$ cat src/rtl/mmio_uart_tx.sv
// Memory-mapped 8N1 UART transmitter with a small byte FIFO and a sticky overflow flag.
// Stores to TX_ADDR enqueue a byte; STAT_ADDR reads {ovf, full, empty, busy}.
module mmio_uart_tx #(
  parameter logic [31:0] TX_ADDR      = 32'h0000_0100,
  parameter logic [31:0] STAT_ADDR    = 32'h0000_0104,
  parameter int unsigned CLKS_PER_BIT = 16,
  parameter int unsigned FIFO_DEPTH   = 4
) (
  input  logic        clk,
  input  logic        reset,
  input  logic        memwrite,
  input  logic [31:0] dataadr,
  input  logic [31:0] writedata,
  output logic [31:0] readdata,
  output logic        tx,
  output logic        busy
);

  localparam int unsigned AW = $clog2(FIFO_DEPTH);
  localparam int unsigned CW = AW + 1;
  localparam int unsigned TW = (CLKS_PER_BIT > 1) ? $clog2(CLKS_PER_BIT) : 1;

  localparam logic [1:0] StIdle  = 2'd0;
  localparam logic [1:0] StStart = 2'd1;
  localparam logic [1:0] StData  = 2'd2;
  localparam logic [1:0] StStop  = 2'd3;

  logic [7:0]    mem [FIFO_DEPTH];
  logic [AW-1:0] wptr_q, wptr_d, rptr_q, rptr_d;
  logic [CW-1:0] count_q, count_d;
  logic [1:0]    state_q, state_d;
  logic [TW-1:0] timer_q, timer_d;
  logic [2:0]    bit_cnt_q, bit_cnt_d;
  logic [7:0]    shift_q, shift_d;
  logic          ovf_q, ovf_d;

  logic empty, full, bit_done, pop, push_req, push, ovf_event, ovf_clr;
  logic unused_wdata;

  assign unused_wdata = ^writedata[31:8];

  assign empty    = (count_q == '0);
  assign full     = (count_q == CW'(FIFO_DEPTH));
  assign bit_done = (timer_q == TW'(CLKS_PER_BIT - 1));

  // The FSM pops either from idle or at the last cycle of a stop bit (back-to-back frames).
  assign pop       = !empty && ((state_q == StIdle) || ((state_q == StStop) && bit_done));
  assign push_req  = memwrite && (dataadr == TX_ADDR);
  assign push      = push_req && (!full || pop);
  assign ovf_event = push_req && !push;
  assign ovf_clr   = memwrite && (dataadr == STAT_ADDR) && writedata[0];

  always_comb begin
    wptr_d  = push ? wptr_q + AW'(1) : wptr_q;
    rptr_d  = pop ? rptr_q + AW'(1) : rptr_q;
    count_d = count_q;
    if (push && !pop) begin
      count_d = count_q + CW'(1);
    end else if (pop && !push) begin
      count_d = count_q - CW'(1);
    end
    // A same-edge overflow wins over a clear.
    ovf_d = ovf_event ? 1'b1 : (ovf_clr ? 1'b0 : ovf_q);
  end

  always_comb begin
    state_d   = state_q;
    timer_d   = timer_q;
    bit_cnt_d = bit_cnt_q;
    shift_d   = shift_q;
    case (state_q)
      StIdle: begin
        timer_d = '0;
        if (!empty) begin
          state_d = StStart;
          shift_d = mem[rptr_q];
        end
      end
      StStart: begin
        if (bit_done) begin
          state_d   = StData;
          timer_d   = '0;
          bit_cnt_d = '0;
        end else begin
          timer_d = timer_q + TW'(1);
        end
      end
      StData: begin
        if (bit_done) begin
          timer_d   = '0;
          shift_d   = {1'b0, shift_q[7:1]};
          bit_cnt_d = bit_cnt_q + 3'd1;
          if (bit_cnt_q == 3'd7) begin
            state_d = StStop;
          end
        end else begin
          timer_d = timer_q + TW'(1);
        end
      end
      StStop: begin
        if (bit_done) begin
          timer_d = '0;
          if (!empty) begin
            state_d = StStart;
            shift_d = mem[rptr_q];
          end else begin
            state_d = StIdle;
          end
        end else begin
          timer_d = timer_q + TW'(1);
        end
      end
      default: state_d = StIdle;
    endcase
  end

  always_ff @(posedge clk or negedge reset) begin
    if (!reset) begin
      wptr_q    <= '0;
      rptr_q    <= '0;
      count_q   <= '0;
      state_q   <= StIdle;
      timer_q   <= '0;
      bit_cnt_q <= '0;
      shift_q   <= '0;
      ovf_q     <= 1'b0;
    end else begin
      wptr_q    <= wptr_d;
      rptr_q    <= rptr_d;
      count_q   <= count_d;
      state_q   <= state_d;
      timer_q   <= timer_d;
      bit_cnt_q <= bit_cnt_d;
      shift_q   <= shift_d;
      ovf_q     <= ovf_d;
    end
  end

  // Storage needs no reset: only entries below count are ever read.
  always_ff @(posedge clk) begin
    if (push) begin
      mem[wptr_q] <= writedata[7:0];
    end
  end

  always_comb begin
    tx = 1'b1;
    case (state_q)
      StStart: tx = 1'b0;
      StData:  tx = shift_q[0];
      default: tx = 1'b1;
    endcase
  end

  assign busy     = (state_q != StIdle) || !empty;
  assign readdata = (dataadr == STAT_ADDR) ? {28'b0, ovf_q, full, empty, busy} : 32'b0;

endmodule

$ cat config.mk
export PLATFORM = asap7
export DESIGN_NAME = mmio_uart_tx
export DESIGN_NICKNAME = d
export VERILOG_FILES = /design/src/rtl/mmio_uart_tx.sv
export SDC_FILE = /design/constraint.sdc
export NUM_CORES = 1
export LEC_CHECK = 0
export BUFFER_PORTS_ARGS = -buffer_cell BUFx3_ASAP7_75t_R
export CORE_MARGIN = 1
export CORE_UTILIZATION = 37
export CORNER = BC
export DETAILED_ROUTE_END_ITERATION = 16
export PLACE_DENSITY = 0.7
export RECOVER_POWER = 100
export SLEW_MARGIN = 20
export SYNTH_ARGS = -nofsm -noshare
export SYNTH_HDL_FRONTEND = slang
export SYNTH_SLANG_ARGS = --single-unit
$ cat constraint.sdc
# times in ps, capacitances in fF
create_clock -name clk -period 260 [get_ports clk]
set_clock_uncertainty 5 [all_clocks]
set_input_delay 26 -clock clk [delete_from_list [all_inputs] [get_ports clk]]
set_output_delay 26 -clock clk [all_outputs]
set_load 1 [all_outputs]
==> impl_results.md, run 1 <==
- Most common cell in the netlist: NAND2x1
- Max_cap viols: 0
- Port-buffer cells: 48
- Later-pin clock latency in the skew report: 46 ps
- RSZ-0062 raised after global routing: false
- CP Max Fanout: 16
- I/O pin total: 101
- Die W: 13.1 µm
- Routed wire length: 827 µm
- Final Setup Violations: 0
- Total power draw: 603 µW
- Multi-input logic area: 21.4 µm²
- Cell Area, Synth: 46.0 µm²
- Post-cts sizing count: 0
- Vias per inst: 6.02
- GR Overflow Total: 0
- HP Class: in2reg
- CP Capture Type: register
- Setup TNS: 0 ps
- Final slew viol count: 0
- DRC viols: 0
- Min cycle time layout: 246 ps
- Post-layout net count: 519
- Part of the cycle the worst path needs: 0.944
- # hold bufs at CTS: 12
- Power Density: 10,900 nW/µm²
- Vias in the first global route: 3,208
- # Post-CTS Setup Buffers: 0
- Slew headroom: 0.748
- Synth warn: 1
- CTS tree: built
- Post-Syn Instances: 350
- Die Ht: 13.1 µm
- Ranking of synthesized cells by area: DFFASRHQNx1, DFFHQNx1, NAND2x1
- Final hold slack: 2.94 ps
- Top FF cell, synth: DFFHQNx1
- Fin. Hold Viols: 0
- Path type of the worst setup path: reg2reg
- # fillers: 624
- Diode count: 0
- Die area: 173 µm²
- Fmax: 4.07 GHz
- Mapped Avg Cell Area: 0.131 µm²
- Register bit total from synthesis: 57
- Yosys cell types: 33
- Total track usage: 0.0591
- HPWL Detailed: 628 µm
- ANT nets after route: 0
- Sinks on Clock Net: 57
- Share of cells above drive strength 1: 0.394
- Top cell type by total area after synthesis: DFFASRHQNx1
- DR pass1 iterations: 2
- Min-delay src: writedata[3]
- Detailed-route via count: 3,235
- Synth async-reset ratio: 0.439
- RR Startpoint: timer_q[3]$_DFF_PN0_
- CP Launch Point: timer_q[3]$_DFF_PN0_
- Synth top area share: 0.206
- Initial DRC count: 43
- Wire length per cell: 1.54 µm
- Post-synthesis sequential area ratio: 0.409
- R2r setup slk: 14 ps
- Most instantiated cells after synthesis: NAND2x1, BUFx2, OA21x2, INVx1, DFFHQNx1
- Root Buffer: BUFx4
- Core area: 120 µm²
- Status: complete, no violations
- Worst setup SP type: register
- Layout area overhead: 20.3%
- Cts bufs inserted: 9
- FF+latch area: 18.8 µm²
- Longest Clk Path Bufs: 2
- Worst VDD drop: 0.00379 V
- Final GP Congestion: 0.515
- LEAKAGE: 36.9 nW
- Worst-path clk slew: 16 ps
- Largest net degree at the start of global routing: 27
- FP Rows: 40
- H-tree Lvls: 3
- Initial Util: 0.384
- CP required: 292 ps
- Critical path arrival: 277 ps
- First-pass GRT wire length: 1360 µm
- Worst-Margin Slew: 80.5 ps
state kept, by name (all words and copies together) (netlist names):
register	flops
count_q	3
rptr_q	2
wptr_q	2
ovf_q	1
mem	32
timer_q	4
shift_q	8
state_q	2
bit_cnt_q	3
worst paths after layout:
| path | endpoint | depth (start not counted) |
|---|---|---|
| min reg2reg | mem[1][3]$_DFFE_PP_ | 2 |
| max in group asynchronous | wptr_q[0]$_DFFE_PN0P_ | 3 |
| max reg2reg | mem[3][6]$_DFFE_PP_ | 8 |
| max | mem[3][6]$_DFFE_PP_ | 8 |
| min | mem[2][3]$_DFFE_PP_ | 3 |
| min in group asynchronous | shift_q[7]$_DFFE_PN0P_ | 3 |
critical path: stages (launching register included):
cell	delay, ps
DFFASRHQNx1	44
OR4x1	31
OR3x2	26
AND2x2	15
OR5x2	38
OR3x1	25
BUFx6f	18
NAND2x1	11
OA21x2	16
kinds of logic (layout without fill, tap and decap cells):
logic type,Yosys count,after routing,synth area share
AOI/OAI and AO/OA,95,95,0.218
xor gates and xnor gates,7,7,0.0244
buffers and inverters,77,133,0.124
DFF,57,57,0.409
other,2,53,0.00190
and+or+nand+nor,112,112,0.223
where the power goes:
group,internal (mW),leakage (nW),total (mW),switching (mW)
combinational,0.0194,28.7,0.0383,0.0188
sequential,0.285,6.81,0.285,0.000000000666
clock,0.156,1.41,0.280,0.124
total,0.461,36.9,0.603,0.143
through the flow:
step	area, µm²	setup slack [ps]	utilization	instances
2_1_floorplan	48.3	-11.5	-	401
3_3_place_gp	52.9	-6.51	0.442	509
3_5_place_dp	52.9	-8.49	0.442	509
4_1_cts	55.5	13.8	0.465	537
5_1_grt	55.3	8.01	0.462	537
6_report	55.3	14.5	0.462	537
final cells by class:
cell class	count	share of cell area
inverters	33	0.0261
flip-flops and latches	57	0.340
clock buffers	14	0.0298
well taps	80	0.0422
tie cells	53	0.0419
clock inverters	2	0.00264
multi-input cells	214	0.387
repair buffers	84	0.130
cells in the final DEF, fill, tap and decap left out, types with 7 or more instances in the layout:
master       netlist  routed
BUFx3              0      54
NAND2x1           45      45
OA21x2            36      36
INVx1             33      33
DFFHQNx1          32      32
TIELOx1            1      28
BUFx2             36      28
AO21x1            26      26
DFFASRHQNx1       25      25
TIEHIx1            1      25
AND2x2            16      16
OA211x2           16      16
NOR2x1            13      13
AND3x1            11      11
BUFx4              0       9
OR4x1              8       8
AOI21x1            8       8
OR3x1              8       7
layer usage:
layer,part of all wire,vias to the layer above,track usage,routed length (µm)
M4,0.080,75,0.0181,66
M6,0,0,0,0
M1,-,1304,-,-
M5,0.081,2,0.0387,67
M2,0.37,1683,0.121,309
M3,0.46,171,0.113,384
M7,0,-,0,0
Note: power is estimated with default switching activity, not from simulation.
==> run 2, diff against run 1 <==
- ABC_AREA: not set -> 1
- BUFFER_PORTS_ARGS: -buffer_cell BUFx3_ASAP7_75t_R -> not set
- DONT_BUFFER_PORTS: not set -> 1
- PLACE_DENSITY: 0.7 -> 0.62
==> run 2 against run 1 <==
  * The run now ends with hold timing unresolved
  * Utilization decreased by 4.4 points
  * Clock power decreased by 7.5%
  * Sequential cell count unchanged
  * Power decreased by 6.2%
  * Final cell count decreased by 1.5%
  * Die area increased by 5.7%
  * Non-clock buffer count decreased by 55
  * Setup slack got worse by 2.2 ps
  * Fmax decreased by 0.89%
  * Register-to-register slack got worse by 2 ps
  * Area after synthesis increased by 6.8%
  * Worst hold slack got worse by 4.1 ps
  * Critical path type unchanged
  * Critical endpoint is now mem[2][3]$_DFFE_PP_
  * Largest power group unchanged
==> impl_results.md, run 2 <==
- Status: finished with violations
- Failing checks: hold timing
- Mapped Avg Cell Area: 0.127 µm² (-3.4%)
- Detailed-route via count: 3,183 (-1.6%)
- H-tree Lvls: 3 (unchanged)
- Most frequent cells in the layout: NAND2x1, INVx1, NOR2x1
- Total power draw: 566 µW (-6.2%)
- Worst-Margin Slew: 85.7 ps (+5.22 ps)
- HPWL Detailed: 646 µm (+2.9%)
- Initial Util: 0.378 (-0.00647)
- HP Class: in2async
- Later-pin clock latency in the skew report: 45 ps (about the same)
- Final hold slack: -1.13 ps (-4.06 ps)
- Vias per inst: 6.02 (-0.12%)
- Sinks on Clock Net: 57 (unchanged)
- Min cycle time layout: 248 ps (+2.20 ps)
- Diode count: 0 (unchanged)
- Worst-path clk slew: 15 ps (about the same)
- Port-buffer cells: 0 (-100%)
- Core area: 130 µm² (+8.6%)
- Die W: 13.5 µm (+2.8%)
- Commonest non-fill, non-tap cell in the layout: NAND2x1
- Max_cap viols: 0 (unchanged)
- M4 Wirelength: 73 µm (+11%)
- CP Capture Type: register
- ANT nets after route: 0 (unchanged)
- R2R cell count: 11 (+3)
- Most common cell in the netlist: NAND2x1
- Part of the cycle the worst path needs: 0.953 (+0.00847)
- Top FF cell, synth: DFFHQNx1
- I/O pin total: 101 (unchanged)
- Slowest CP cell: DFFASRHQNx1
- Regs by FF count: mem (32), shift_q (8), timer_q (4)
- Max reg flops: 32 (unchanged)
- Post-cts sizing count: 0 (unchanged)
- CTS tree: built
- Ranking of synthesized cells by area: DFFASRHQNx1, DFFHQNx1, OAI21x1
- Register bit total from synthesis: 57 (unchanged)
- LEAKAGE: 31.6 nW (-15%)
- Share of cells above drive strength 1: 0.184 (-0.210)
- Die area: 183 µm² (+5.7%)
- FP Rows: 42 (+5.0%)
- Worst VDD drop: 0.00323 V (-15%)
- Worst setup SP type: register
- Fmax: 4.04 GHz (-0.89%)
- Root Buffer: BUFx4
- Largest Register: mem
- Design area: 54.3 µm² (-1.7%)
- Placed Area: 51.4 µm² (-2.9%)
- Cts bufs inserted: 9 (unchanged)
- Critical path arrival: 277 ps (about the same)
- Most instantiated cells after synthesis: NAND2x1, INVx1, NOR2x1, AO21x1, OAI21x1
- DRC viols: 0 (unchanged)
- First-pass GRT wire length: 1400 µm (+2.9%)
- Layout area overhead: 10.7%
- Final slew viol count: 0 (unchanged)
- Fin. Hold Viols: 6 (+6)
- Wire length per cell: 1.62 µm (+5.1%)
- Final Setup Violations: 0 (unchanged)
- Routed wire length: 856 µm (+3.5%)
- Largest net degree at the start of global routing: 26 (-3.7%)
- CP Cell Sequence: INVx2 -> NAND2x1 -> NAND2x2 -> NOR2x2 -> NAND2x2 -> NAND2x2 -> NAND3x2 -> INVx4 -> BUFx3 -> NAND2x2 -> OAI21x1
- Final GP Congestion: 0.516 (about the same)
- Cell mode on critical path: NAND2x2
- Synth top area share: 0.193 (-0.0131)
- GR Overflow Total: 0 (unchanged)
- CP required: 289 ps (-3 ps)
- Total track usage: 0.0603 (+0.00122)
- Post-synthesis sequential area ratio: 0.383 (-0.0259)
- DR pass1 iterations: 3 (+1)
- Path type of the worst setup path: reg2reg
- Longest Clk Path Bufs: 2 (unchanged)
- Synth warn: 1 (unchanged)
- Initial DRC count: 62 (+44%)
- Synth async-reset ratio: 0.439 (unchanged)
- Cell Area, Synth: 49.1 µm² (+6.8%)
- M2 WL: 330 µm (+6.8%)
- Setup TNS: 0 ps (unchanged)
- Slew headroom: 0.732 (-0.0163)
- Post-Syn Instances: 387 (+11%)
- Slowest stage delay, CP: 56 ps (+12 ps)
- CP Max Fanout: 17 (+1)
- Top cell type by total area after synthesis: DFFASRHQNx1
- M3 WL: 412 µm (+7.3%)
- Die Ht: 13.5 µm (+2.8%)
- Power Density: 10,400 nW/µm² (-4.5%)
- Post-layout net count: 507 (-2.3%)
- Vias in the first global route: 3,173 (-1.1%)
- Yosys cell types: 31 (-6.1%)
- R2r setup slk: 12 ps (-2 ps)
- RSZ-0062 raised after global routing: false
## run 2: changes by cell type after synthesis, moves of 12 or more
| cell | delta |
|---|---|
| OA21x2 | -24 |
| NOR2x1 | +30 |
| OA211x2 | -16 |
| AO21x1 | +15 |
| OAI21x1 | +37 |
| INVx1 | +12 |
## run 2: area by class of cell
class | instances | area (µm²)
clock buffers | 13 | 1.46
clock inverters | 3 | 0.190
fillers | 693 | 75.5
inverters | 49 | 2.23
multi-input cells | 241 | 24.6
flip-flops and latches | 57 | 18.8
well taps | 84 | 2.45
tie cells | 53 | 2.32
repair buffers | 29 | 2.25
## run 2: worst max-delay path, delay by kind of cell (launching register included)
| kind | cells | cell delay [ps] |
|---|---|---|
| AOI/OAI and AO/OA | 1 | 13 |
| DFF | 1 | 56 |
| and+or+nand+nor | 7 | 107 |
| buffers and inverters | 3 | 47 |
## run 2: cells by family (layout without fill, tap and decap cells)
| group | count (synthesis) | in the layout | share of synthesized area |
|---|---|---|---|
| xor+xnor | 5 | 5 | 0.0163 |
| compound gates | 112 | 112 | 0.243 |
| simple gates | 124 | 124 | 0.244 |
| flops | 57 | 57 | 0.383 |
| buf+inv | 87 | 94 | 0.112 |
| other cells | 2 | 53 | 0.00178 |
## run 2: where the power goes
group	switching (mW)	internal [mW]	leakage, nW
Sequential	0.00000000139	0.278	6.98
Clock	0.123	0.136	1.24
Combinational	0.0207	0.00854	23.3
Total	0.144	0.422	31.6
## run 2: metrics by stage
stage / worst slack [ps] / instances / util
after global routing: 1.78 / 529 / 0.418
after CTS: 14.2 / 529 / 0.419
after floorplan: 23.6 / 438 / -
after detailed placement: 11.1 / 493 / 0.396
after global placement: 14.4 / 493 / 0.396
final: 12.3 / 529 / 0.418
## run 2: repair_timing
item,4_1_cts,5_1_grt
hold buffers,20,0
hold endpoints to repair,58,0
setup buffers,0,0
## run 2: path summary, 6_finish.rpt
check,from,end
max,state_q[0]$_DFFE_PN0P_,mem[2][3]$_DFFE_PP_
min,reset,rptr_q[0]$_DFFE_PN0P_
max reg2reg,state_q[0]$_DFFE_PN0P_,mem[2][3]$_DFFE_PP_
min reg2reg,shift_q[5]$_DFFE_PN0P_,shift_q[5]$_DFFE_PN0P_
max in group asynchronous,reset,shift_q[1]$_DFFE_PN0P_
min in group clk,writedata[7],mem[1][7]$_DFFE_PP_
## run 2: per-layer routing
layer  track usage  part of all wire
M7               0                 0
M6               0                 0
M5          0.0270             0.047
M4          0.0258             0.085
M3           0.117              0.48
M2           0.127              0.39
==> run 3, diff against run 2 <==
- ABC_AREA: 1 -> 0
- SLEW_MARGIN: 20 -> not set
==> run 3 against run 2 <==
  * The run ends with setup timing unresolved
  * Sequential share of layout area rose by 0.78 points
  * Die area fell by 5.4%
  * Global-route usage fell by 0.27 points
  * Count of clock-buffer cells in the layout fell by 1
  * Sequential cell count did not move
  * Utilization rose by 2.6 points
  * Final area fell by 2.2%
  * Non-clock buffer count rose by 25
  * Critical path type unchanged
  * Largest cell class unchanged
  * Largest power group is now clock
==> impl_results.md, run 3 (synthesis results as in run 1) <==
- Status: finished with violations
- Die W: 13.1 µm (-2.7%)
- Post-layout net count: 489 (-3.6%)
- Diode count: 0 (unchanged)
- Wire length per cell: 1.57 µm (-3.0%)
- Min cycle time layout: 262 ps (+14.5 ps)
- Sinks on Clock Net: 57 (unchanged)
- Detailed-route via count: 3,128 (-1.7%)
- HP Class: in2reg
- Vias per inst: 6.17 (+2.5%)
- Fmax: 3.81 GHz (-5.5%)
- Slew headroom: 0.745 (+0.0131)
- First-pass GRT wire length: 1320 µm (-5.6%)
- Placed Area: 48.3 µm² (-6.0%)
- Max_cap viols: 0 (unchanged)
- I/O pin total: 101 (unchanged)
- Max Used Layer: M5
- GR Overflow Total: 0 (unchanged)
- Worst VDD drop: 0.00615 V (+90%)
- Commonest non-fill, non-tap cell in the layout: NAND2x1
- Path type of the worst setup path: reg2reg
- CP Max Fanout: 15 (-2)
- Layout area overhead: 15.6%
- # fillers: 601 (-13%)
- Port-buffer cells: 0 (unchanged)
- Worst-path clk slew: 17 ps (+2 ps)
- Fin. Hold Viols: 0 (-6)
- Worst setup SP type: register
- FP Rows: 40 (-4.8%)
- M4 Wirelength: 60 µm (-18%)
- Core area: 120 µm² (-7.9%)
- DR pass1 iterations: 4 (+1)
- DRC viols: 0 (unchanged)
- Part of the cycle the worst path needs: 1.01 (+0.0557)
- HPWL Detailed: 578 µm (-11%)
- H-tree Lvls: 3 (unchanged)
- Final worst slack: -2.22 ps (-14.5 ps)
- CTS tree: built
- Final Setup Violations: 2 (+2)
- Regs by FF count: mem (32), shift_q (8), timer_q (4)
- Initial Util: 0.384 (+0.00647)
- Vias in the first global route: 3,068 (-3.3%)
- LEAKAGE: 35.4 nW (+12%)
- CP required: 294 ps (+5 ps)
- Initial DRC count: 44 (-29%)
- Final slew viol count: 0 (unchanged)
- Power Density: 12,500 nW/µm² (+20%)
- M2 WL: 311 µm (-5.8%)
- Final GP Congestion: 0.513 (-0.50%)
- M3 WL: 360 µm (-13%)
- Total track usage: 0.0577 (-0.00268)
- Longest Clk Path Bufs: 2 (unchanged)
- Failing checks: setup timing
- Routed wire length: 796 µm (-7.0%)
- Setup TNS: -4.13 ps (-4.13 ps)
- ANT nets after route: 0 (unchanged)
- Die Ht: 13.1 µm (-2.7%)
- Later-pin clock latency in the skew report: 46 ps (about the same)
- Max reg flops: 32 (unchanged)
- Critical path arrival: 296 ps (+19 ps)
- Share of cells above drive strength 1: 0.356 (+0.172)
- Most frequent cells in the layout: NAND2x1, BUFx2, OA21x2
- Worst-Margin Slew: 81.5 ps (-4.19 ps)
- Cts bufs inserted: 9 (unchanged)
- Root Buffer: BUFx4
- Design area: 53.1 µm² (-2.2%)
- Largest net degree at the start of global routing: 24 (-7.7%)
- Largest Register: mem
- Die area: 173 µm² (-5.4%)
- RSZ-0062 raised after global routing: true
- CP Capture Type: register
-- run 3: cell count changes in the layout (fill, tap and decap cells not counted), moves of 8 or more --
cell	before	now
NAND2x1	51	43
OA211x2	0	16
OAI21x1	39	2
AND2x2	8	16
INVx1	47	33
BUFx3	4	14
AO21x1	41	26
NOR2x1	43	13
BUFx2	25	37
AO32x1	9	1
OA21x2	12	36
-- run 3: report_power, final --
| part | switching, mW | total, mW | internal [mW] |
|---|---|---|---|
| combinational | 0.0146 | 0.0219 | 0.00730 |
| sequential | 0.000000000676 | 0.284 | 0.284 |
| clock | 0.140 | 0.360 | 0.219 |
| total | 0.155 | 0.666 | 0.511 |
-- run 3: final timing paths --
path	startpoint	end	slack [ps]	cells past startpoint
worst min-delay path	writedata[2]	mem[0][2]$_DFFE_PP_	4	3
worst min register to register	mem[1][4]$_DFFE_PP_	mem[1][4]$_DFFE_PP_	39	2
worst max-delay path	timer_q[1]$_DFF_PN0_	mem[2][5]$_DFFE_PP_	-2	9
min in group asynchronous	reset	shift_q[7]$_DFFE_PN0P_	13	5
max in group asynchronous	reset	shift_q[5]$_DFFE_PN0P_	183	6
worst max register to register	timer_q[1]$_DFF_PN0_	mem[2][5]$_DFFE_PP_	-2	9
-- run 3: routing by layer --
layer | vias to the layer above | global-route usage
M5 | 0 | 0.0319
M1 | 1244 | -
M2 | 1652 | 0.122
M4 | 69 | 0.0240
M7 | - | 0
M3 | 163 | 0.107
M6 | 0 | 0
-- run 3: metrics by stage --
step                total power [mW]  hold slack [ps]   util  setup WS [ps]  instances
finish                         0.666             3.80  0.444          -2.22        507
global route                   0.684             1.86  0.444          -5.39        507
global placement               0.303             5.36  0.404           3.54        456
CTS                            0.671             1.34  0.444           3.29        505
floorplan                      0.312             4.10      -          -11.5        401
detailed placement             0.303             5.43  0.404           2.82        456
-- run 3: repair_timing --
item / CTS / global route
setup endpoints to repair: 0 / 7
hold buffers: 33 / 1
setup buffers: 0 / 1
hold endpoints to repair: 58 / 1
gates resized for setup: 0 / 2
-- run 3: worst max-delay path, cell delays in order, from the launching register on --
cell and delay, ps:
DFFASRHQNx1 44, OR4x1 31, OR3x2 25, AND2x2 15, OR5x2 38, OR3x1 25
BUFx6f 16, NAND2x1 13, OA21x2 16, BUFx2 12
-- run 3: layout make-up --
class	instances	area [µm²]	area share
Clock buffer	12	2.03	0.0382
Clock inverter	4	0.335	0.00631
Inverter	33	1.44	0.0272
Multi-Input combinational cell	214	21.5	0.405
Sequential cell	57	18.8	0.354
Tap cell	80	2.33	0.0439
Tie cell	53	2.32	0.0436
Timing Repair Buffer	54	4.36	0.0821
